The PDK used here is ASAP7 with modified .lib files: the timing, capacitance and power values were changed, while the .lef, .gds and wire RC files are unchanged. All results below are for the modified .lib, and differ from what the original PDK gives.

===== src/rtl/ccd_pkg.sv =====
// Shared definitions for the CCD clock-phase interface: phase-vector bit positions,
// default timing/width constants and the readout sequencer state encoding.
package ccd_pkg;

  localparam int SETTLE_CYC_DEF = 4;
  localparam int CNT_W_DEF      = 12;

  // Bit positions of each phase inside the 4-bit phase vector.
  localparam int PH_P   = 0;
  localparam int PH_L1  = 1;
  localparam int PH_L2  = 2;
  localparam int PH_R   = 3;
  localparam int PH_NUM = 4;

  typedef enum logic [2:0] {
    ST_IDLE         = 3'd0,
    ST_WAIT_R_FALL  = 3'd1,
    ST_SETTLE_RST   = 3'd2,
    ST_WAIT_L2_FALL = 3'd3,
    ST_SETTLE_SIG   = 3'd4
  } seq_state_e;

endpackage


===== src/rtl/ccd_edge_detect.sv =====
// Per-bit edge detector: registers the previous value of each input bit and
// reports rise/fall combinationally against the current input.
module ccd_edge_detect #(
  parameter int W = 4
) (
  input  logic         i_clk,
  input  logic [W-1:0] i_cur,
  output logic [W-1:0] o_rise,
  output logic [W-1:0] o_fall
);

  logic [W-1:0] prev;

  // NOTE: prev has no reset branch on purpose; it loads the live input every
  // cycle, which is exactly the "history = current input" state wanted out of reset.
  always_ff @(posedge i_clk) begin
    prev <= i_cur;
  end

  assign o_rise = i_cur & ~prev;
  assign o_fall = ~i_cur & prev;

endmodule


===== src/rtl/ccd_readout_sequencer.sv =====
// CCD readout sequencer: follows the phase waveforms from the signal generator,
// issues CDS sample strobes, tracks pixel/line position and flags phase-order faults.
module ccd_readout_sequencer
  import ccd_pkg::*;
#(
  parameter int SETTLE_CYC = SETTLE_CYC_DEF,
  parameter int CNT_W      = CNT_W_DEF
) (
  input  logic             i_clk,
  input  logic             i_rst_n,
  input  logic             i_enable,
  input  logic             i_phi_p,
  input  logic             i_phi_l1,
  input  logic             i_phi_l2,
  input  logic             i_phi_r,
  output logic             o_smp_rst,
  output logic             o_smp_sig,
  output logic             o_pix_done,
  output logic [CNT_W-1:0] o_pix_idx,
  output logic [CNT_W-1:0] o_line_idx,
  output logic             o_busy,
  output logic             o_err_seq,
  output logic             o_err_ovl
);

  localparam logic [7:0]       SETTLE_LOAD = 8'(SETTLE_CYC - 1);
  localparam logic [CNT_W-1:0] PIX_MAX     = '1;

  logic [PH_NUM-1:0] phi, rise, fall;
  logic              p_rise, r_rise, r_fall, l2_fall;
  logic              unused_edges;

  seq_state_e state, state_nx;
  logic [7:0] cnt, cnt_nx;
  logic       smp_rst_nx, smp_sig_nx, err_seq_set;

  assign phi[PH_P]  = i_phi_p;
  assign phi[PH_L1] = i_phi_l1;
  assign phi[PH_L2] = i_phi_l2;
  assign phi[PH_R]  = i_phi_r;

  ccd_edge_detect #(.W(PH_NUM)) u_edge (
    .i_clk  (i_clk),
    .i_cur  (phi),
    .o_rise (rise),
    .o_fall (fall)
  );

  assign p_rise  = rise[PH_P];
  assign r_rise  = rise[PH_R];
  assign r_fall  = fall[PH_R];
  assign l2_fall = fall[PH_L2];
  assign unused_edges = ^{rise[PH_L1], fall[PH_L1], rise[PH_L2], fall[PH_P]};

  // NOTE: every always_comb output gets a default before any branch so no path
  // leaves a signal unassigned and no latch is inferred.
  always_comb begin
    state_nx    = state;
    cnt_nx      = cnt;
    smp_rst_nx  = 1'b0;
    smp_sig_nx  = 1'b0;
    err_seq_set = 1'b0;
    if (p_rise) begin
      // A line transfer aborts any pixel in flight.
      state_nx    = ST_IDLE;
      err_seq_set = (state != ST_IDLE);
    end else begin
      unique case (state)
        ST_IDLE: begin
          if (r_rise) state_nx = ST_WAIT_R_FALL;
        end
        ST_WAIT_R_FALL: begin
          if (r_rise || l2_fall) begin
            err_seq_set = 1'b1;
            state_nx    = ST_IDLE;
          end else if (r_fall) begin
            state_nx = ST_SETTLE_RST;
            cnt_nx   = SETTLE_LOAD;
          end
        end
        ST_SETTLE_RST: begin
          if (r_rise || l2_fall) begin
            err_seq_set = 1'b1;
            state_nx    = ST_IDLE;
          end else if (cnt == 8'd0) begin
            smp_rst_nx = 1'b1;
            state_nx   = ST_WAIT_L2_FALL;
          end else begin
            cnt_nx = cnt - 8'd1;
          end
        end
        ST_WAIT_L2_FALL: begin
          if (r_rise) begin
            err_seq_set = 1'b1;
            state_nx    = ST_IDLE;
          end else if (l2_fall) begin
            state_nx = ST_SETTLE_SIG;
            cnt_nx   = SETTLE_LOAD;
          end
        end
        ST_SETTLE_SIG: begin
          // Completion beats a coincident phi_r rise, which then starts the next pixel.
          if (cnt == 8'd0) begin
            smp_sig_nx = 1'b1;
            state_nx   = r_rise ? ST_WAIT_R_FALL : ST_IDLE;
          end else if (r_rise) begin
            err_seq_set = 1'b1;
            state_nx    = ST_IDLE;
          end else begin
            cnt_nx = cnt - 8'd1;
          end
        end
        default: state_nx = ST_IDLE;
      endcase
    end
  end

  // NOTE: sequential state uses non-blocking assignments so every register
  // samples the pre-edge values regardless of statement order.
  always_ff @(posedge i_clk) begin
    if (!i_rst_n || !i_enable) begin
      state      <= ST_IDLE;
      cnt        <= 8'd0;
      o_smp_rst  <= 1'b0;
      o_smp_sig  <= 1'b0;
      o_pix_done <= 1'b0;
      o_pix_idx  <= '0;
      o_line_idx <= '0;
      o_busy     <= 1'b0;
      o_err_seq  <= 1'b0;
      o_err_ovl  <= 1'b0;
    end else begin
      state      <= state_nx;
      cnt        <= cnt_nx;
      o_smp_rst  <= smp_rst_nx;
      o_smp_sig  <= smp_sig_nx;
      o_pix_done <= smp_sig_nx;
      o_busy     <= (state_nx != ST_IDLE);
      if (err_seq_set)         o_err_seq <= 1'b1;
      if (i_phi_l1 && i_phi_l2) o_err_ovl <= 1'b1;
      if (p_rise) begin
        o_pix_idx  <= '0;
        o_line_idx <= o_line_idx + CNT_W'(1);
      end else if (o_pix_done && (o_pix_idx != PIX_MAX)) begin
        o_pix_idx <= o_pix_idx + CNT_W'(1);
      end
    end
  end

endmodule

===== config.mk =====
export PLATFORM = asap7
export DESIGN_NAME = ccd_readout_sequencer
export DESIGN_NICKNAME = d
export VERILOG_FILES = /design/src/rtl/ccd_pkg.sv /design/src/rtl/ccd_edge_detect.sv /design/src/rtl/ccd_readout_sequencer.sv
export SDC_FILE = /design/constraint.sdc
export NUM_CORES = 1
export LEC_CHECK = 0
export BC_NLDM_LIB_FILES = /design/modified/asap7sc7p5t_AO_RVT_FF_nldm_211120.lib /design/modified/asap7sc7p5t_INVBUF_RVT_FF_nldm_220122.lib /design/modified/asap7sc7p5t_OA_RVT_FF_nldm_211120.lib /design/modified/asap7sc7p5t_SIMPLE_RVT_FF_nldm_211120.lib /design/modified/asap7sc7p5t_SEQ_RVT_FF_nldm_220123.lib
export BUFFER_PORTS_ARGS = -buffer_cell BUFx4_ASAP7_75t_R
export CAP_MARGIN = 10
export CORE_MARGIN = 1.2
export CORE_UTILIZATION = 30
export CORNER = BC
export CTS_BUF_LIST = BUFx8_ASAP7_75t_R
export DETAILED_ROUTE_END_ITERATION = 16
export GPL_TIMING_DRIVEN = 0
export SLEW_MARGIN = 30
export SYNTH_ARGS = -nofsm -noshare
export SYNTH_HDL_FRONTEND = slang
export SYNTH_SLANG_ARGS = --single-unit

===== constraint.sdc =====
# times in ps, capacitances in fF
create_clock -name i_clk -period 985 [get_ports i_clk]
set_input_delay 147.75 -clock i_clk [delete_from_list [all_inputs] [get_ports i_clk]]
set_output_delay 147.75 -clock i_clk [all_outputs]
set_load 10 [all_outputs]

===== asap7_excerpts/config.mk =====
# Some lines of asap7/config.mk
# The design's config.mk overrides what is set with ?=.
export DONT_USE_CELLS          = *x1p*_ASAP7* *xp*_ASAP7*
export DONT_USE_CELLS          += SDF* ICG*
export IO_PLACER_H             ?= M4
export IO_PLACER_V             ?= M5
export MIN_ROUTING_LAYER       ?= M2
export MIN_CLK_ROUTING_LAYER   ?= M4
export MAX_ROUTING_LAYER       ?= M7

===== asap7_excerpts/tech.lef =====
# Some lines of asap7/lef/asap7_tech_1x_201209.lef
LAYER M2
  TYPE ROUTING ;
  DIRECTION HORIZONTAL ;
  WIDTH 0.018 ;
  PITCH 0.045 0.036 ;
END M2
LAYER M3
  TYPE ROUTING ;
  DIRECTION VERTICAL ;
  PITCH 0.036 ;
  WIDTH 0.018 ;
END M3
LAYER M4
  TYPE ROUTING ;
  DIRECTION HORIZONTAL ;
  PITCH 0.048 ;
  WIDTH 0.024 ;
END M4
LAYER M5
  TYPE ROUTING ;
  DIRECTION VERTICAL ;
  PITCH 0.048 ;
  WIDTH 0.024 ;
END M5
LAYER M6
  TYPE ROUTING ;
  DIRECTION HORIZONTAL ;
  PITCH 0.064 ;
  WIDTH 0.032 ;
END M6
LAYER M7
  TYPE ROUTING ;
  DIRECTION VERTICAL ;
  PITCH 0.064 ;
  WIDTH 0.032 ;
  TYPE ROUTING ;
  DIRECTION VERTICAL ;
END M7
# Some lines of asap7/lef/asap7sc7p5t_28_R_1x_220121a.lef
SITE asap7sc7p5t
  CLASS CORE ;
  SIZE 0.054 BY 0.270 ;
END asap7sc7p5t

===== asap7_excerpts/setRC.tcl =====
# Some lines of asap7/setRC.tcl
# Resistance in kohm and capacitance in fF, per um of wire. Final timing uses extracted values instead.
set_layer_rc -layer M2 -resistance 4.62311E-02 -capacitance 1.84542E-01
set_layer_rc -layer M3 -resistance 3.63251E-02 -capacitance 1.53955E-01
set_layer_rc -layer M4 -resistance 2.03083E-02 -capacitance 1.89434E-01
set_layer_rc -layer M5 -resistance 1.93005E-02 -capacitance 1.71593E-01
set_layer_rc -layer M6 -resistance 1.18619E-02 -capacitance 1.76146E-01
set_layer_rc -layer M7 -resistance 1.25311E-02 -capacitance 1.47030E-01
set_wire_rc -signal -resistance 3.23151E-02 -capacitance 1.73323E-01
set_wire_rc -clock -resistance 5.13971E-02 -capacitance 1.44549E-01

===== asap7_excerpts/modified/cells.lib =====
/* modified .lib (not the original values) */
/* An excerpt, not the whole library; the values are the modified ones that the flow read. Cells:
   for some kinds of gate, the type with the most total area after synthesis of the first run. It
   also covers part of the worst setup path after layout of the first run. Delay tables are given
   for some arcs of that path, cut to the rows and columns near its slews and loads. The other
   tables are samples, cut to their first index points. Units and nominal conditions, the same in
   each file, are given once. Everything else is left out. */
/* /design/modified/asap7sc7p5t_AO_RVT_FF_nldm_211120.lib (modified) */
library (asap7sc7p5t_AO_RVT_FF_nldm_211120) {
  delay_model : table_lookup;
  capacitive_load_unit (1,ff);
  leakage_power_unit : "1pW";
  time_unit : "1ps";
  voltage_unit : "1V";
  nom_voltage : 0.77;
  lu_table_template (delay_template_7x7_x1) {
    variable_1 : input_net_transition;
    variable_2 : total_output_net_capacitance;
  }
  cell (AO32x1_ASAP7_75t_R) {
    area : 0.11664;
    leakage_power () {
      value : 133.731;
    }
    pin (Y) {
      direction : output;
      function : "(A1 * A2 * A3) + (B1 * B2)";
      timing () {
        related_pin : "A1";
        timing_sense : positive_unate;
        timing_type : combinational;
        cell_rise (delay_template_7x7_x1) {
          index_1 ("5, 10, 20");
          index_2 ("0.72, 1.44");
          values ( \
            "17.9376, 20.8003", \
            "19.386, 22.2423", \
            "22.2979, 25.1494" \
          );
        }
      }
    }
    pin (A1) {
      direction : input;
      capacitance : 0.628204;
    }
    pin (A2) {
      direction : input;
      capacitance : 0.530803;
    }
    pin (A3) {
      direction : input;
      capacitance : 0.584716;
    }
    pin (B1) {
      direction : input;
      capacitance : 0.549077;
    }
    pin (B2) {
      direction : input;
      capacitance : 0.500691;
    }
  }
}
/* /design/modified/asap7sc7p5t_INVBUF_RVT_FF_nldm_220122.lib (modified) */
library (asap7sc7p5t_INVBUF_RVT_FF_nldm_211120) {
  lu_table_template (delay_template_7x7_x1) {
    variable_1 : input_net_transition;
    variable_2 : total_output_net_capacitance;
  }
  power_lut_template (power_template_7x7_x1) {
    variable_1 : input_transition_time;
    variable_2 : total_output_net_capacitance;
  }
  cell (BUFx2_ASAP7_75t_R) {
    area : 0.0729;
    leakage_power () {
      value : 68.7131;
    }
    pin (Y) {
      direction : output;
      function : "A";
    }
    pin (A) {
      direction : input;
      capacitance : 0.611665;
    }
  }
  cell (BUFx4_ASAP7_75t_R) {
    area : 0.10206;
    pin (Y) {
      direction : output;
      function : "A";
      timing () {
        related_pin : "A";
        timing_sense : positive_unate;
        timing_type : combinational;
        cell_rise (delay_template_7x7_x1) {
          index_1 ("5, 10");
          index_2 ("2.88, 5.76");
          values ( \
            "26.3744, 30.2954", \
            "28.6546, 32.6694" \
          );
        }
      }
    }
    pin (A) {
      direction : input;
      capacitance : 0.616884;
    }
  }
  cell (INVx1_ASAP7_75t_R) {
    area : 0.04374;
    leakage_power () {
      value : 38.8133;
    }
    pin (Y) {
      direction : output;
      function : "!A";
      timing () {
        related_pin : "A";
        timing_sense : negative_unate;
        timing_type : combinational;
        cell_rise (delay_template_7x7_x1) {
          index_1 ("5, 10");
          index_2 ("0.72, 1.44");
          values ( \
            "6.48656, 8.95298", \
            "8.33247, 11.0532" \
          );
        }
      }
      internal_power () {
        related_pin : "A";
        rise_power (power_template_7x7_x1) {
          index_1 ("5, 10, 20");
          index_2 ("0.72, 1.44, 2.88");
          values ( \
            "0.199826, 0.205802, 0.210706", \
            "0.192398, 0.195995, 0.199635", \
            "0.194993, 0.196398, 0.197571" \
          );
        }
      }
    }
    pin (A) {
      direction : input;
      capacitance : 0.834134;
    }
  }
}
/* /design/modified/asap7sc7p5t_OA_RVT_FF_nldm_211120.lib (modified) */
library (asap7sc7p5t_OA_RVT_FF_nldm_211120) {
  lu_table_template (delay_template_7x7_x1) {
    variable_1 : input_net_transition;
    variable_2 : total_output_net_capacitance;
  }
  cell (OAI21x1_ASAP7_75t_R) {
    area : 0.11664;
    leakage_power () {
      value : 140.109;
    }
    pin (Y) {
      direction : output;
      function : "(!A1 * !A2) + (!B)";
      timing () {
        related_pin : "A1";
        timing_sense : negative_unate;
        timing_type : combinational;
        cell_rise (delay_template_7x7_x1) {
          index_1 ("5, 10");
          index_2 ("0.72, 1.44");
          values ( \
            "7.24289, 9.06304", \
            "8.67304, 10.4646" \
          );
        }
      }
    }
    pin (A1) {
      direction : input;
      capacitance : 1.32595;
    }
    pin (A2) {
      direction : input;
      capacitance : 1.15444;
    }
    pin (B) {
      direction : input;
      capacitance : 1.47541;
    }
  }
}
/* /design/modified/asap7sc7p5t_SIMPLE_RVT_FF_nldm_211120.lib (modified) */
library (asap7sc7p5t_SIMPLE_RVT_FF_nldm_250407) {
  lu_table_template (delay_template_7x7) {
    variable_1 : input_net_transition;
    variable_2 : total_output_net_capacitance;
  }
  power_lut_template (power_template_7x7) {
    variable_1 : input_transition_time;
    variable_2 : total_output_net_capacitance;
  }
  cell (AND2x2_ASAP7_75t_R) {
    area : 0.08748;
    pin (Y) {
      direction : output;
      function : "(A * B)";
      timing () {
        related_pin : "B";
        timing_sense : positive_unate;
        timing_type : combinational;
        cell_rise (delay_template_7x7) {
          index_1 ("5, 10, 20, 40");
          index_2 ("1.44, 2.88, 5.76");
          values ( \
            "22.7021, 26.6198, 33.3561", \
            "24.9715, 28.8723, 35.6295", \
            "29.1314, 33.0302, 39.8193", \
            "34.632, 38.6095, 45.4776" \
          );
        }
      }
    }
    pin (A) {
      direction : input;
      capacitance : 0.701253;
    }
    pin (B) {
      direction : input;
      capacitance : 0.715494;
    }
  }
  cell (AND3x1_ASAP7_75t_R) {
    area : 0.08748;
    cell_leakage_power : 101.237;
    leakage_power () {
      value : 101.237;
    }
    pin (Y) {
      direction : output;
      function : "(A * B * C)";
      internal_power () {
        related_pin : "C";
        rise_power (power_template_7x7) {
          index_1 ("5, 10");
          index_2 ("0.72, 1.44");
          values ( \
            "0.702522, 0.7216", \
            "0.681807, 0.70068" \
          );
        }
      }
    }
    pin (A) {
      direction : input;
      capacitance : 0.810119;
    }
    pin (B) {
      direction : input;
      capacitance : 0.759434;
    }
    pin (C) {
      direction : input;
      capacitance : 0.800317;
    }
  }
  cell (NAND2x1_ASAP7_75t_R) {
    area : 0.08748;
    cell_leakage_power : 64.2601;
    leakage_power () {
      value : 64.2601;
    }
    pin (Y) {
      direction : output;
      function : "(!A) + (!B)";
      timing () {
        related_pin : "A";
        timing_sense : negative_unate;
        timing_type : combinational;
        cell_fall (delay_template_7x7) {
          index_1 ("10, 20, 40");
          index_2 ("2.88, 5.76, 11.52");
          values ( \
            "17.1956, 26.1892, 44.0574", \
            "19.9381, 29.2806, 47.2081", \
            "23.8427, 34.5076, 53.3436" \
          );
        }
      }
    }
    pin (A) {
      direction : input;
      capacitance : 1.00345;
    }
    pin (B) {
      direction : input;
      capacitance : 1.00491;
    }
  }
  cell (NOR2x1_ASAP7_75t_R) {
    area : 0.08748;
    cell_leakage_power : 42.2031;
    leakage_power () {
      value : 42.2031;
    }
    pin (Y) {
      direction : output;
      function : "(!A * !B)";
      timing () {
        related_pin : "A";
        timing_sense : negative_unate;
        timing_type : combinational;
        cell_rise (delay_template_7x7) {
          index_1 ("5, 10, 20");
          index_2 ("0.72, 1.44, 2.88");
          values ( \
            "6.72714, 8.60009, 12.2633", \
            "7.93548, 9.86821, 13.5498", \
            "9.49221, 11.7966, 15.8874" \
          );
        }
      }
    }
    pin (A) {
      direction : input;
      capacitance : 1.26375;
    }
    pin (B) {
      direction : input;
      capacitance : 1.28086;
    }
  }
  cell (OR3x1_ASAP7_75t_R) {
    area : 0.08748;
    cell_leakage_power : 104.114;
    leakage_power () {
      value : 104.114;
    }
    pin (Y) {
      direction : output;
      function : "(A) + (B) + (C)";
    }
    pin (A) {
      direction : input;
      capacitance : 0.745212;
    }
    pin (B) {
      direction : input;
      capacitance : 0.699033;
    }
    pin (C) {
      direction : input;
      capacitance : 0.736746;
    }
  }
  cell (OR5x1_ASAP7_75t_R) {
    area : 0.11664;
    pin (Y) {
      direction : output;
      function : "(A) + (B) + (C) + (D) + (E)";
      timing () {
        related_pin : "E";
        timing_sense : positive_unate;
        timing_type : combinational;
        cell_fall (delay_template_7x7) {
          index_1 ("40, 80");
          index_2 ("1.44, 2.88, 5.76, 11.52");
          values ( \
            "64.5512, 73.0146, 86.9766, 111.152", \
            "69.6511, 78.3685, 92.5293, 117" \
          );
        }
      }
    }
    pin (A) {
      direction : input;
      capacitance : 0.646768;
    }
    pin (B) {
      direction : input;
      capacitance : 0.595625;
    }
    pin (C) {
      direction : input;
      capacitance : 0.59334;
    }
    pin (D) {
      direction : input;
      capacitance : 0.593803;
    }
    pin (E) {
      direction : input;
      capacitance : 0.64028;
    }
  }
  cell (XNOR2x2_ASAP7_75t_R) {
    area : 0.16038;
    cell_leakage_power : 142.016;
    leakage_power () {
      value : 142.016;
    }
    pin (Y) {
      direction : output;
      function : "(A * B) + (!A * !B)";
      timing () {
        related_pin : "B";
        timing_sense : non_unate;
        timing_type : combinational;
        cell_rise (delay_template_7x7) {
          index_1 ("40, 80");
          index_2 ("1.44, 2.88");
          values ( \
            "41.4163, 44.7715", \
            "49.1141, 52.4866" \
          );
        }
      }
    }
    pin (A) {
      direction : input;
      capacitance : 1.11471;
    }
    pin (B) {
      direction : input;
      capacitance : 1.04477;
    }
  }
}
/* /design/modified/asap7sc7p5t_SEQ_RVT_FF_nldm_220123.lib (modified) */
library (asap7sc7p5t_SEQ_RVT_FF_nldm_220123) {
  lu_table_template (delay_template_7x7) {
    variable_1 : input_net_transition;
    variable_2 : total_output_net_capacitance;
  }
  power_lut_template (passive_power_template_7x1) {
    variable_1 : input_transition_time;
  }
  cell (DFFHQNx1_ASAP7_75t_R) {
    area : 0.2916;
    leakage_power () {
      value : 210.977;
    }
    pin (QN) {
      direction : output;
      function : "IQN";
      timing () {
        related_pin : "CLK";
        timing_sense : non_unate;
        timing_type : rising_edge;
        cell_rise (delay_template_7x7) {
          index_1 ("5, 10, 20");
          index_2 ("0.72, 1.44, 2.88");
          values ( \
            "49.2822, 54.1459, 62.098", \
            "51.5786, 56.3842, 64.3454", \
            "55.3219, 60.1885, 68.1392" \
          );
        }
      }
    }
    pin (CLK) {
      direction : input;
      capacitance : 0.490689;
      internal_power () {
        when : "(!D * !QN)";
        fall_power (passive_power_template_7x1) {
          index_1 ("5, 10, 20");
          values ( \
            "1.45988, 1.44809, 1.4376" \
          );
        }
      }
    }
    pin (D) {
      direction : input;
      capacitance : 0.584069;
    }
    ff (IQN,IQNN) {
      clocked_on : "CLK";
      next_state : "!D";
    }
  }
}

# results with the modified .lib
# [Yosys cells after proc, flatten, opt, wreduce, memory -nomap -nowiden]
# Index checks and enable logic that the tools add are counted.
# W data, S select, Z words.
[classes] add_sub_neg=3 n_eq_ne=13 n_mux=27 n_bitwise=7 reduce_logical=16
[ops] cell="$mux W8" count=8
[ops] cell="$pmux W8 S4" count=1
[ops] cell="$mux W3" count=10
[ops] cell="$add A12 B1 Y12 const B" count=2
[ops] cell="$ne A2 B2 Y1 const B" count=8
[ops] cell="$pmux W3 S5" count=1
[ops] cell="$ne A12 B12 Y1 const B" count=1
[ops] cell="$reduce_and A10 Y1" count=1
[ops] cell="$and A4 B4 Y4" count=2
[ops] cell="$logic_not A8 Y1" count=1
[ops] cell="$not A4 Y4" count=2
[ops] cell="$sub A8 B1 Y8 const B" count=1
[ops] cell="$eq A3 B2 Y1 const B" count=2
[ops] cell="$mux W1" count=6
[ops] cell="$reduce_bool A3 Y1" count=2
[ops] cell="$reduce_bool A4 Y1" count=1
[ops] cell="$reduce_or A2 Y1" count=2
[ops] cell="$reduce_or A4 Y1" count=1
[ops] cell="$eq A3 B1 Y1 const B" count=1
[ops] cell="$eq A3 B3 Y1 const B" count=1
[ops] cell="$logic_not A3 Y1" count=1
[ops] cell="$not A1 Y1" count=3
[ops] cell="$pmux W1 S3" count=1
[ops] cell="$reduce_or A3 Y1" count=1
[ops] cell="other kinds (3)" count=6
[word_totals] register_bits=44 input_bits=7 out_inout_bits=30 elab_cells=76

# [Depth between registers and ports, before layout]
# Gate-level depths: netlist of the first run.
[logic_depth] ltp_word=7 mapped_depth=7 ltp_nobuf=5

# [Hierarchy]
# Synthesis of the first run repeated with hierarchy kept, for this count alone.
[unflattened] hier_cells=264 hier_area_um2=33.067
[by_module_without_submodules] mod="ccd_readout_sequencer" instances=1 cells_per_inst=252 area_per_inst_um2=30.968 seq_area_each_um2=11.664
[by_module_without_submodules] mod="ccd_edge_detect" instances=1 cells_per_inst=12 area_per_inst_um2=2.100 seq_area_each_um2=1.166

# [Worst setup path before layout of the first run]
# OpenSTA, ideal clock, no wires.
[synth_timing] path_type="input -> register" startpoint="input port i_phi_p" endpoint="register o_line_idx[8]" setup_ps=22.5 arrival_time_ps=385.1 t_required_ps=962.5 setup_slack_ps=577.4 path_stages=5 n_path_buf=0 path_cell_list="NAND2x1 OR5x1 OR5x1 XNOR2x2 AND2x2"
[synth_via] elab_chain_cells=1
[synth_lines] element="start: declaration" line_no="ccd_readout_sequencer.sv:12" source="input logic i_phi_p,"
[synth_lines] element="$and A4 B4 Y4" line_no="ccd_edge_detect.sv:20" source="assign o_rise = i_cur & ~prev;"
[synth_lines] element="end signal: assignment" line_no="ccd_readout_sequencer.sv:143" source="o_line_idx <= o_line_idx + CNT_W'(1);"
[synth_lines] element="end: declaration" line_no="ccd_readout_sequencer.sv:20" source="output logic [CNT_W-1:0] o_line_idx,"
# Every way passes these cells.
# A chain may end at the register's enable or synchronous reset.

# [Worst setup path in the final report of the first run]
# Same ends and word-level chain as after synthesis.

# [Cells and area after synthesis of the first run, for the excerpt's cell types]
[synth_cells_by_type] lib_cell="DFFHQNx1" count=43 total_area_um2=12.539
[synth_cells_by_type] lib_cell="AND3x1" count=24 total_area_um2=2.100
[synth_cells_by_type] lib_cell="INVx1" count=36 total_area_um2=1.575
[synth_cells_by_type] lib_cell="NAND2x1" count=16 total_area_um2=1.400
[synth_cells_by_type] lib_cell="OAI21x1" count=10 total_area_um2=1.166
[synth_cells_by_type] lib_cell="OR3x1" count=13 total_area_um2=1.137
[synth_cells_by_type] lib_cell="AND2x2" count=11 total_area_um2=0.962
[synth_cells_by_type] lib_cell="NOR2x1" count=11 total_area_um2=0.962
[synth_cells_by_type] lib_cell="BUFx2" count=11 total_area_um2=0.802
[synth_cells_by_type] lib_cell="XNOR2x2" count=5 total_area_um2=0.802
[synth_cells_by_type] lib_cell="AO32x1" count=6 total_area_um2=0.700
[synth_cells_by_type] lib_cell="OR5x1" count=6 total_area_um2=0.700
[synth_cells_by_type] lib_cell="types not in the excerpt (17)" count=51 total_area_um2=5.730
[synth_cells_by_type] lib_cell="all cells" count=243 total_area_um2=30.574

# [Worst setup path after layout of the first run, arc by arc]
# Extracted parasitics: loads include the wires, and delays are computed at the effective capacitance, not at the whole load.
[layout_path_start] path_type="input -> register" port_arrival_ps=147.8
[layout_path_arcs] lib_cell="BUFx4" pins="A -> Y" edge_in_out="rise -> rise" wire_delay_in_ps=0.0 input_slew_ps=0.1 load_fF=2.58 cell_delay_ps=23.7 out_arrival_ps=171.5
[layout_path_arcs] lib_cell="NAND2x1" pins="A -> Y" edge_in_out="rise -> fall" wire_delay_in_ps=0.2 input_slew_ps=13.6 load_fF=8.24 cell_delay_ps=33.9 out_arrival_ps=205.6
[layout_path_arcs] lib_cell="OR5x1" pins="E -> Y" edge_in_out="fall -> fall" wire_delay_in_ps=2.5 input_slew_ps=68.5 load_fF=3.47 cell_delay_ps=79.5 out_arrival_ps=287.6
[layout_path_arcs] lib_cell="OR5x1" pins="E -> Y" edge_in_out="fall -> fall" wire_delay_in_ps=0.3 input_slew_ps=44.0 load_fF=3.30 cell_delay_ps=75.3 out_arrival_ps=363.3
[layout_path_arcs] lib_cell="XNOR2x2" pins="B -> Y" edge_in_out="fall -> rise" wire_delay_in_ps=0.6 input_slew_ps=42.4 load_fF=0.84 cell_delay_ps=40.5 out_arrival_ps=404.4
[layout_path_arcs] lib_cell="AND2x2" pins="B -> Y" edge_in_out="rise -> rise" wire_delay_in_ps=0.0 input_slew_ps=11.5 load_fF=0.67 cell_delay_ps=23.5 out_arrival_ps=428.0
[layout_capture] arrival_time_ps=428.0 t_required_ps=1029.6 setup_slack_ps=601.6

# results with the modified .lib
==> flow_summary.yaml, run 1 <==
drt:
  totalWireLength_um: 522
  drcViolationCount: 0
  via_per_inst: 6.153
  wire_per_inst_um: 1.454
  postRouteAntennaNets: 0
  dr.pass1.iters: 3
  first_iter_violations: 63
  vias: 2209
flow_run:
  drv_cap: 0
placement:
  place.gp.congestion: 0.5055
  post-dp-hpwl_um: 397.9
  pre_cts_slack_ps: 536.4
  place_inst: 351
  port_buffers: 36
critical_path:
  start_kind: "input pin"
  path_delay_family: "simple AND/OR/NAND/NOR gates"
  crit_top_cell: "OR5x1"
  worst-r2r-setup-slack_ps: 631
  path_cells: "BUFx4, NAND2x1, OR5x1, OR5x1, XNOR2x2, AND2x2"
  rr_endpoint: "o_pix_idx[10]"
  crit_path_end_kind: "register"
  crit_fanout: 8
  path_class: "in -> reg"
  path_buf_inv: 1
  required_ps: 1030
  cp.arrival_ps: 428
  timing.rr.start: "o_pix_idx[1]"
  r2r_cells: 5
  cpPeakStageDelay_ps: 80
  cp_slowest_cell: "OR5x1"
pwr:
  ir_drop_uv: 1634
  powerDensity_nw_per_um2: 5193
  power.leakage_uw: 0.03015
  power_uw: 194.2
global_routing:
  grt_pass1_wl_um: 873
  grt.overflow.total: 0
  grt_max_degree: 14
  grt_use_total_pct: 4.249
  grt_pass1_vias: 2020
outcome:
  status: "completed"
cts:
  cts_tree: "done"
  cts_resized: 0
  clkTransAtPathRegs_ps: 18
  postCtsSetupBuffers: 0
  clock_latency_ps: 56
  cts-root-buf: "BUFx8"
  htreeDepth: 2
  cts_buffers: 5
  cts_buffer_depth: 2
  clock-sinks: 43
  cts-hold-fix-buffers: 0
timing:
  min_period_over_period_pct: 38.93
  hold_viol: 0
  finalSetupViolCount: 0
  fin_crit_ps: 383.4
  slew_headroom_pct: 63.86
  rsz0062_at_grt: "false"
  fin_tns_setup_ps: 0
  fmax_ghz: 2.608
  finalMaxSlewViolations: 0
  layout_setup_ws_ps: 601.6
  worstMarginPinSlew_ps: 115.6
  fin_skew_ps: 2.964
synth:
  postSynthCellCount: 243
  synthDistinctLibCells: 29
  synth-seq-cells: 43
  synth_area_per_cell_sq_um: 0.1258
  synth_area_sq_um: 30.57
  synth_nets: 250
  seq_area_frac_synth_pct: 41.01
  yosysWarnings: 1
floorplan:
  coreArea_sq_um: 97.63
  die_h_um: 12.50
  ios: 37
  start_util_pct: 31.32
  dieArea_sq_um: 156.1
  die_x_um: 12.50
  fp-row-count: 36
finish:
  fillers: 497
  seq_area_sq_um: 12.54
  antenna_cells: 0
  instances_no_fill: 359
  layout-drive-gt1-share_pct: 32.75
  area_growth_pct: 22.32
  multi_input_area_sq_um: 15.51
  final_net_count: 293
min_path:
  hold_depth: 1
  hp-start: "cnt[7]"
  min_path_type: "reg -> reg"
  min_to: "cnt[7]"
-- report_power, final --
group / total [uW] / internal [uW] / leakage, uW / switching, uW
Clock: 52.8 / 30.1 / 0.000718 / 22.7
Combinational: 9.28 / 4.55 / 0.0196 / 4.71
Sequential: 132 / 132 / 0.00987 / 0.470
-- sequential cells by signal, summed over array words and instances, names as in the netlist --
signal       flops
state            3
o_smp_rst        1
o_err_ovl        1
cnt              8
u_edge.prev      3
o_err_seq        1
o_pix_idx       12
o_line_idx      12
o_pix_done       1
o_busy           1
-- cell usage after synthesis --
library cell | instances | area share (%)
AOI221x1 | 1 | 0.67
BUFx2 | 11 | 2.6
BUFx6f | 1 | 0.48
OAI22x1 | 1 | 0.48
OR2x2 | 8 | 2.3
AND4x1 | 5 | 1.7
OR4x1 | 6 | 2.0
NOR3x1 | 2 | 1.0
AND3x1 | 24 | 6.9
XOR2x2 | 1 | 0.52
AO222x2 | 1 | 0.57
AO21x1 | 7 | 2.0
AOI21x1 | 4 | 1.5
OR3x1 | 13 | 3.7
OA211x2 | 8 | 3.1
OA21x2 | 2 | 0.67
AO32x1 | 6 | 2.3
NAND2x1 | 16 | 4.6
OAI21x1 | 10 | 3.8
AND3x2 | 1 | 0.33
INVx1 | 36 | 5.2
XNOR2x2 | 5 | 2.6
DFFHQNx1 | 43 | 41
NOR2x1 | 11 | 3.1
OR4x2 | 1 | 0.38
AND2x2 | 11 | 3.1
OR5x1 | 6 | 2.3
AO33x2 | 1 | 0.48
AOI211x1 | 1 | 0.57
-- cells in the final DEF, fill, tap and decap left out, drive strengths merged --
cell type and instances:
AND2 11, AND3 25, AND4 5, AO21 7, AO222 1, AO32 6, AO33 1, AOI21 4
AOI211 1, AOI221 1, BUF 53, DFFHQN 43, INV 39, NAND2 16, NOR2 11, NOR3 2
OA21 2, OA211 8, OAI21 10, OAI22 1, OR2 8, OR3 13, OR4 7, OR5 6
XNOR2 5, XOR2 1
-- area by class of cell --
cell class                      count  share of cell area [%]
Clock buffer                        5                   2.339
Multi-Input combinational cell    152                   41.48
Timing Repair Buffer               36                   9.825
Clock inverter                      3                  0.4678
Sequential cell                    43                   33.53
Buffer                             12                   2.534
Tap cell                           72                   5.614
Inverter                           36                   4.211
-- how the worst max path moves through the flow --
| stage | startpoint | endpoint | slack, ps | depth (start not counted) |
|---|---|---|---|---|
| finish | i_phi_p | o_line_idx[8] | 602 | 6 |
| global placement | i_phi_p | o_line_idx[8] | 536 | 6 |
| floorplan | i_phi_p | o_line_idx[8] | 577 | 5 |
| CTS | i_phi_p | o_line_idx[8] | 603 | 6 |
| global route | i_phi_p | o_line_idx[8] | 597 | 6 |
| detailed placement | i_phi_p | o_line_idx[8] | 536 | 6 |
-- kinds of logic (layout without fill, tap and decap cells) --
kind of cell           Yosys count  after routing  synth area share (%)
AO/OA/AOI/OAI                   42             42                 16.12
flip-flops                      43             43                 41.01
XOR/XNOR                         6              6                 3.147
AND/OR/NAND/NOR                104            104                 31.47
buffers and inverters           48             92                 8.250
-- routing by layer --
layer / routed length, um / vias up / share of wire (%) / GRT usage, %
M4: 49 / 22 / 9.4 / 1.929
M3: 234 / 104 / 45 / 7.947
M5: 14 / 0 / 2.7 / 1.290
M2: 223 / 1163 / 43 / 9.633
M1: - / 920 / - / -
M7: 0 / - / 0 / 0
M6: 0 / 0 / 0 / 0
-- per-stage QoR --
step,hold WS (ps),cell area (sq um),util (%)
finish,53.72,37.40,38.31
global route,55.40,37.40,38.31
CTS,53.44,37.40,38.31
detailed placement,53.07,36.35,37.23
global placement,53.03,36.35,37.23
floorplan,50.88,30.57,-
Power figures use the tool's default switching activity.
==> run 2: changes to the inputs <==
--- a/config.mk
+++ b/config.mk
@@ -5,6 +5,7 @@
 export SDC_FILE = /design/constraint.sdc
 export NUM_CORES = 1
 export LEC_CHECK = 0
+export ABC_AREA = 1
 export BC_NLDM_LIB_FILES = /design/modified/asap7sc7p5t_AO_RVT_FF_nldm_211120.lib /design/modified/asap7sc7p5t_INVBUF_RVT_FF_nldm_220122.lib /design/modified/asap7sc7p5t_OA_RVT_FF_nldm_211120.lib /design/modified/asap7sc7p5t_SIMPLE_RVT_FF_nldm_211120.lib /design/modified/asap7sc7p5t_SEQ_RVT_FF_nldm_220123.lib
 export BUFFER_PORTS_ARGS = -buffer_cell BUFx4_ASAP7_75t_R
 export CAP_MARGIN = 10
==> constraint.sdc (replaced) <==
# times in ps, capacitances in fF
create_clock -name i_clk -period 370 [get_ports i_clk]
set_input_delay 55.5 -clock i_clk [delete_from_list [all_inputs] [get_ports i_clk]]
set_output_delay 55.5 -clock i_clk [all_outputs]
set_load 10 [all_outputs]
# results with the modified .lib
==> run 2 against run 1 <==
Synthesized area rose by 22%. Global-route usage rose by 0.15 points. Sequential share of layout area fell by 5.2 points. Wire length rose by 20%. Clock-buffer cell count did not move. Largest cell class unchanged. Die area rose by 17%. Flip-flop and latch count did not move.
==> flow_summary.yaml, run 2 <==
synth:
  synth_area_sq_um: 37.16
  synthArstFlopShare_pct: 0
  ys_top_cells_by_count: "NOR2x1 (53), INVx1 (44), DFFHQNx1 (43), OA21x2 (23), AO21x1 (21)"
  synth_top_area_share_pct: 33.74
  synth-seq-cells: 43
  synth_area_leaders: "DFFHQNx1 (34%), NOR2x1 (12%), OA21x2 (6.3%)"
  yosysWarnings: 1
  yosys.cell_count.top_type: "NOR2x1"
  synth_nets: 305
  synthDistinctLibCells: 35
  seq_area_frac_synth_pct: 33.74
  postSynthCellCount: 298
  synth_area_per_cell_sq_um: 0.1247
  ys.flop_type: "DFFHQNx1"
  synth_area_leader_cell: "DFFHQNx1"
cts:
  cts-root-buf: "BUFx8"
  cts_buffers: 5
  htreeDepth: 2
  cts_buffer_depth: 2
  cts_tree: "done"
  clkTransAtPathRegs_ps: 19
  postCtsSetupBuffers: 0
  cts-hold-fix-buffers: 0
  cts_resized: 0
  clock-sinks: 43
  clock_latency_ps: 56
drt:
  drcViolationCount: 0
  postRouteAntennaNets: 0
  vias: 2409
  wire_per_inst_um: 1.479
  first_iter_violations: 37
  dr.pass1.iters: 2
  totalWireLength_um: 624
  via_per_inst: 5.709
pwr:
  switching_share_pct: 15.56
  power_frac_clock_pct: 27.3
  sequentialPowerShare_pct: 66.8
  ir_drop_uv: 3221
  power.leakage_uw: 0.03390
  netSwitchingPower_uw: 81.91
  comb_power_share_pct: 5.9
  p_int_uw: 444.5
  powerDensity_nw_per_um2: 11900
placement:
  port_buffers: 36
  place.gp.congestion: 0.5353
  post-dp-hpwl_um: 486.2
  dpl_cell_area_sq_um: 43.17
finish:
  final_net_count: 348
  design_area_sq_um: 44.25
  mostFrequentLayoutCells: "NOR2x1 (53), INVx1 (44), DFFHQNx1 (43), BUFx4 (36), OA21x2 (23)"
  mostFrequentLayoutCell: "NOR2x1"
  reg_top3: "o_line_idx x12, o_pix_idx x12, cnt x8"
  area_growth_pct: 19.07
  antenna_cells: 0
  fin_util_pct: 37.01
  layout-drive-gt1-share_pct: 33.33
critical_path:
  path_buf_inv: 2
  cp_slowest_cell: "DFFHQNx1"
  crit_top_cell: "NOR2x2"
  path_delay_family: "simple AND/OR/NAND/NOR gates"
  cp.arrival_ps: 364
  path_cells: "INVx4, NOR2x2, AND2x4, NOR2x2, AOI21x1, NAND2x2, NOR2x2, NOR2x1, OAI21x1, INVx2"
  start_kind: "register"
  path_class: "reg -> reg"
  cpPeakStageDelay_ps: 78
  crit_path_end_kind: "register"
  required_ps: 416
  crit_fanout: 9
floorplan:
  coreArea_sq_um: 119.6
  die_x_um: 13.53
  die_h_um: 13.53
  dieArea_sq_um: 183.1
  fp-row-count: 40
  ios: 37
  start_util_pct: 31.09
global_routing:
  grt_max_degree: 15
  grt.overflow.total: 0
  grt_use_total_pct: 4.396
  grt_pass1_vias: 2365
  grt_pass1_wl_mm: 1.064
timing:
  finalMaxSlewViolations: 0
  fmax_ghz: 3.149
  worstMarginPinSlew_ps: 93.34
  fin_crit_ps: 317.6
  slew_headroom_pct: 70.83
  fin_skew_ps: 3.323
  hold_viol: 0
  fin_tns_setup_ps: 0
  finalSetupViolCount: 0
  min_period_over_period_pct: 85.84
  rsz0062_at_grt: "false"
flow_run:
  drv_cap: 0
outcome:
  status: "completed"
min_path:
  min_path_type: "in -> reg"
[run 2: per-stage QoR]
stage          setup WS (ps)  total power [uW]  hold slack [ps]  instances
6_report               52.40             526.5            6.243        422
3_5_place_dp           50.82             396.8            63.30        414
5_1_grt                41.48             536.0            3.674        422
3_3_place_gp           52.29             396.7            63.19        414
2_1_floorplan          71.97             390.0            42.07        298
4_1_cts                55.22             530.1            5.267        422
[run 2: cell families (layout without fill, tap and decap cells)]
group                     Yosys count  in the layout  share of synthesized area (%)
and+or+nand+nor                   109            109                          32.05
AOI/OAI and AO/OA                  82             82                          23.26
buffers and inverters              60            104                          9.219
DFF                                43             43                          33.74
xor gates and xnor gates            4              4                          1.726
[run 2: per-layer routing]
| metal | routed length (um) | part of all wire, % | GRT usage (%) | vias to the layer above |
|---|---|---|---|---|
| M4 | 42 | 6.7 | 1.794 | 12 |
| M3 | 296 | 47 | 8.510 | 87 |
| M5 | 11 | 1.8 | 1.058 | 0 |
| M7 | 0 | 0 | 0 | - |
| M2 | 273 | 44 | 10.07 | 1269 |
| M1 | - | - | - | 1041 |
| M6 | 0 | 0 | 0 | 0 |
[run 2: path summary, 6_finish.rpt]
check,startpoint,endpoint,slack (ps),depth (start not counted)
setup reg to reg,state[2],cnt[6],52,10
hold / removal,i_phi_l2,u_edge.prev[2],6,1
setup / recovery,state[2],cnt[6],52,10
hold reg to reg,o_pix_idx[6],o_pix_idx[6],64,2
[run 2: worst reg2reg max path, delay by kind of cell (launching register included)]
| kind | cells | stage delay [ps] |
|---|---|---|
| compound gates | 2 | 25 |
| buf+inv | 2 | 33 |
| flops | 1 | 78 |
| simple gates | 6 | 172 |
[run 2: power groups by stage]
| stage | logic (uW) | registers, uW | clock network, uW |
|---|---|---|---|
| global placement | 31.3 | 365 | 0 |
| finish | 31.3 | 352 | 144 |
| floorplan | 24.7 | 365 | 0 |
| global route | 32.6 | 351 | 152 |
| detailed placement | 31.5 | 365 | 0 |
| CTS | 31.5 | 352 | 147 |
[run 2: cell type report]
cell class / instances / area (sq um)
tap: 80 / 2.333
fill: 590 / 75.31
sequential: 43 / 12.54
inverter: 52 / 2.522
buffer: 8 / 0.9040
timing repair buffer: 36 / 3.674
multi-input combinational: 195 / 21.20
clock inverter: 3 / 0.2041
clock buffer: 5 / 0.8748
==> run 3: changes to the inputs <==
--- a/config.mk
+++ b/config.mk
@@ -10,11 +10,12 @@
 export BUFFER_PORTS_ARGS = -buffer_cell BUFx4_ASAP7_75t_R
 export CAP_MARGIN = 10
 export CORE_MARGIN = 1.2
-export CORE_UTILIZATION = 30
+export CORE_UTILIZATION = 60
 export CORNER = BC
 export CTS_BUF_LIST = BUFx8_ASAP7_75t_R
 export DETAILED_ROUTE_END_ITERATION = 16
 export GPL_TIMING_DRIVEN = 0
+export PLACE_DENSITY = 0.84
 export SLEW_MARGIN = 30
 export SYNTH_ARGS = -nofsm -noshare
 export SYNTH_HDL_FRONTEND = slang
# results with the modified .lib
==> run 3 against run 2 <==
Wire length is 5.1% lower. Clock skew is 0.28 ps lower. Setup slack better by 5.7 ps. Combinational power hardly changed. Critical endpoint unchanged. Largest cell class unchanged.
==> flow_summary.yaml, run 3 (synthesized netlist as in run 2, its figures left out) <==
outcome:
  status: "completed"
critical_path:
  cp.arrival_ps: 359
  crit_top_cell: "NOR2x2"
  r2r_cells: 10
  crit_fanout: 9
  path_delay_family: "simple AND/OR/NAND/NOR gates"
  path_depth: 10
  start_kind: "register"
  cpPeakStageDelay_ps: 78
  cp_slowest_cell: "DFFHQNx1"
  path_class: "reg -> reg"
  path_cells: "INVx4, NOR2x2, AND2x4, NOR2x2, AOI21x1, NAND2x2, NOR2x2, NOR2x1, OAI21x1, INVx2"
  path_buf_inv: 2
  required_ps: 417
  crit_path_end_kind: "register"
cts:
  htreeDepth: 2
  clkTransAtPathRegs_ps: 18
  cts_tree: "done"
  cts_buffer_depth: 2
  clock_latency_ps: 55
  clock-sinks: 43
  cts_resized: 0
  cts-root-buf: "BUFx8"
  cts-hold-fix-buffers: 0
  cts_buffers: 5
  postCtsSetupBuffers: 0
floorplan:
  die_h_um: 10.27
  ios: 37
  coreArea_sq_um: 58.79
  fp-row-count: 28
  die_x_um: 10.27
  start_util_pct: 63.22
  dieArea_sq_um: 105.5
drt:
  wl_m3_um: 295
  postRouteAntennaNets: 0
  m4_length_um: 43
  vias: 2492
  totalWireLength_um: 592
  first_iter_violations: 37
  via_per_inst: 6.277
  wl_m2_um: 240
  drcViolationCount: 0
  wire_per_inst_um: 1.491
  dr.pass1.iters: 4
global_routing:
  grt_use_total_pct: 7.131
  grt.overflow.total: 0
  grt_max_degree: 13
  grt_pass1_wl_mm: 1.023
  grt_pass1_vias: 2375
finish:
  design_area_sq_um: 43.58
  layout-drive-gt1-share_pct: 33.14
  mostFrequentLayoutCells: "NOR2x1 (53), INVx1 (44), DFFHQNx1 (43), BUFx4 (36), OA21x2 (23)"
  final_net_count: 348
  reg_top3: "o_line_idx x12, o_pix_idx x12, cnt x8"
  antenna_cells: 0
  fillers: 308
  mostFrequentLayoutCell: "NOR2x1"
  area_growth_pct: 17.26
timing:
  finalSetupViolCount: 0
  rsz0062_at_grt: "false"
  fmax_ghz: 3.206
  fin_skew_ps: 3.046
  hold_viol: 0
  worstMarginPinSlew_ps: 91.81
  min_period_over_period_pct: 84.30
  fin_crit_ps: 311.9
  slew_headroom_pct: 71.31
  whs_ps: 6.738
  finalMaxSlewViolations: 0
  fin_tns_setup_ps: 0
pwr:
  powerDensity_nw_per_um2: 12240
  switching_share_pct: 14.38
  p_int_uw: 456.7
  comb_power_share_pct: 5.9
  sequentialPowerShare_pct: 66.0
  ir_drop_uv: 3121
  power_uw: 533.4
  netSwitchingPower_uw: 76.69
  power_frac_clock_pct: 28.2
  power.leakage_uw: 0.03391
flow_run:
  drv_cap: 0
placement:
  post-dp-hpwl_um: 460.2
  port_buffers: 36
  place.gp.congestion: 0.5447
  dpl_cell_area_sq_um: 42.47
min_path:
  min_path_type: "in -> reg"
  hold_depth: 1
==> run 3: changes by cell type in the layout (fill, tap and decap cells not counted), sizes merged <==
cell,delta
INV,-2
BUF,+1
==> run 3: stage by stage <==
stage                     util (%)  worst slack [ps]  cells
after floorplan                  -             71.97    298
after global placement       72.25             56.84    390
after detailed placement     72.25             53.04    390
after CTS                    74.13             59.42    397
after global routing         74.13             47.16    397
final                        74.13             58.11    397
==> run 3: worst paths after layout <==
kind                startpoint             end  slack [ps]
setup / recovery      state[2]          cnt[6]          58
hold / removal         i_phi_r  u_edge.prev[3]           7
setup reg to reg      state[2]          cnt[6]          58
hold reg to reg   o_pix_idx[6]    o_pix_idx[6]          64
==> run 3: final cells by class <==
type,instances,area [sq um],share of cell area (%)
tap,56,1.633,3.747
buffer,8,0.9040,2.074
sequential,43,12.54,28.77
clock buffer,6,1.050,2.409
timing repair buffer,36,3.674,8.431
clock inverter,1,0.05832,0.1338
inverter,52,2.522,5.788
multi-input combinational,195,21.20,48.65
==> run 3: routing by layer <==
metal	global-route usage (%)	vias up	share of wire (%)
M5	1.696	0	2.0
M7	0	-	0
M6	0	0	0
M2	15.60	1340	41
M3	14.54	91	50
M4	2.604	21	7.3
M1	-	1040	-
==> run 3: power groups by stage <==
| stage | logic [uW] | registers, uW | clock network (uW) |
|---|---|---|---|
| after detailed placement | 31.2 | 365 | 0 |
| final | 31.2 | 352 | 150 |
| after CTS | 31.3 | 352 | 151 |
| after global routing | 32.4 | 352 | 156 |
| after global placement | 31.0 | 365 | 0 |
| after floorplan | 24.7 | 365 | 0 |
==> run 3: worst register-to-register path, delay by kind of cell, from the launching register on <==
family | cells | stage delay, ps
and+or+nand+nor | 6 | 169
DFF | 1 | 78
buffers and inverters | 2 | 33
AOI/OAI and AO/OA | 2 | 24
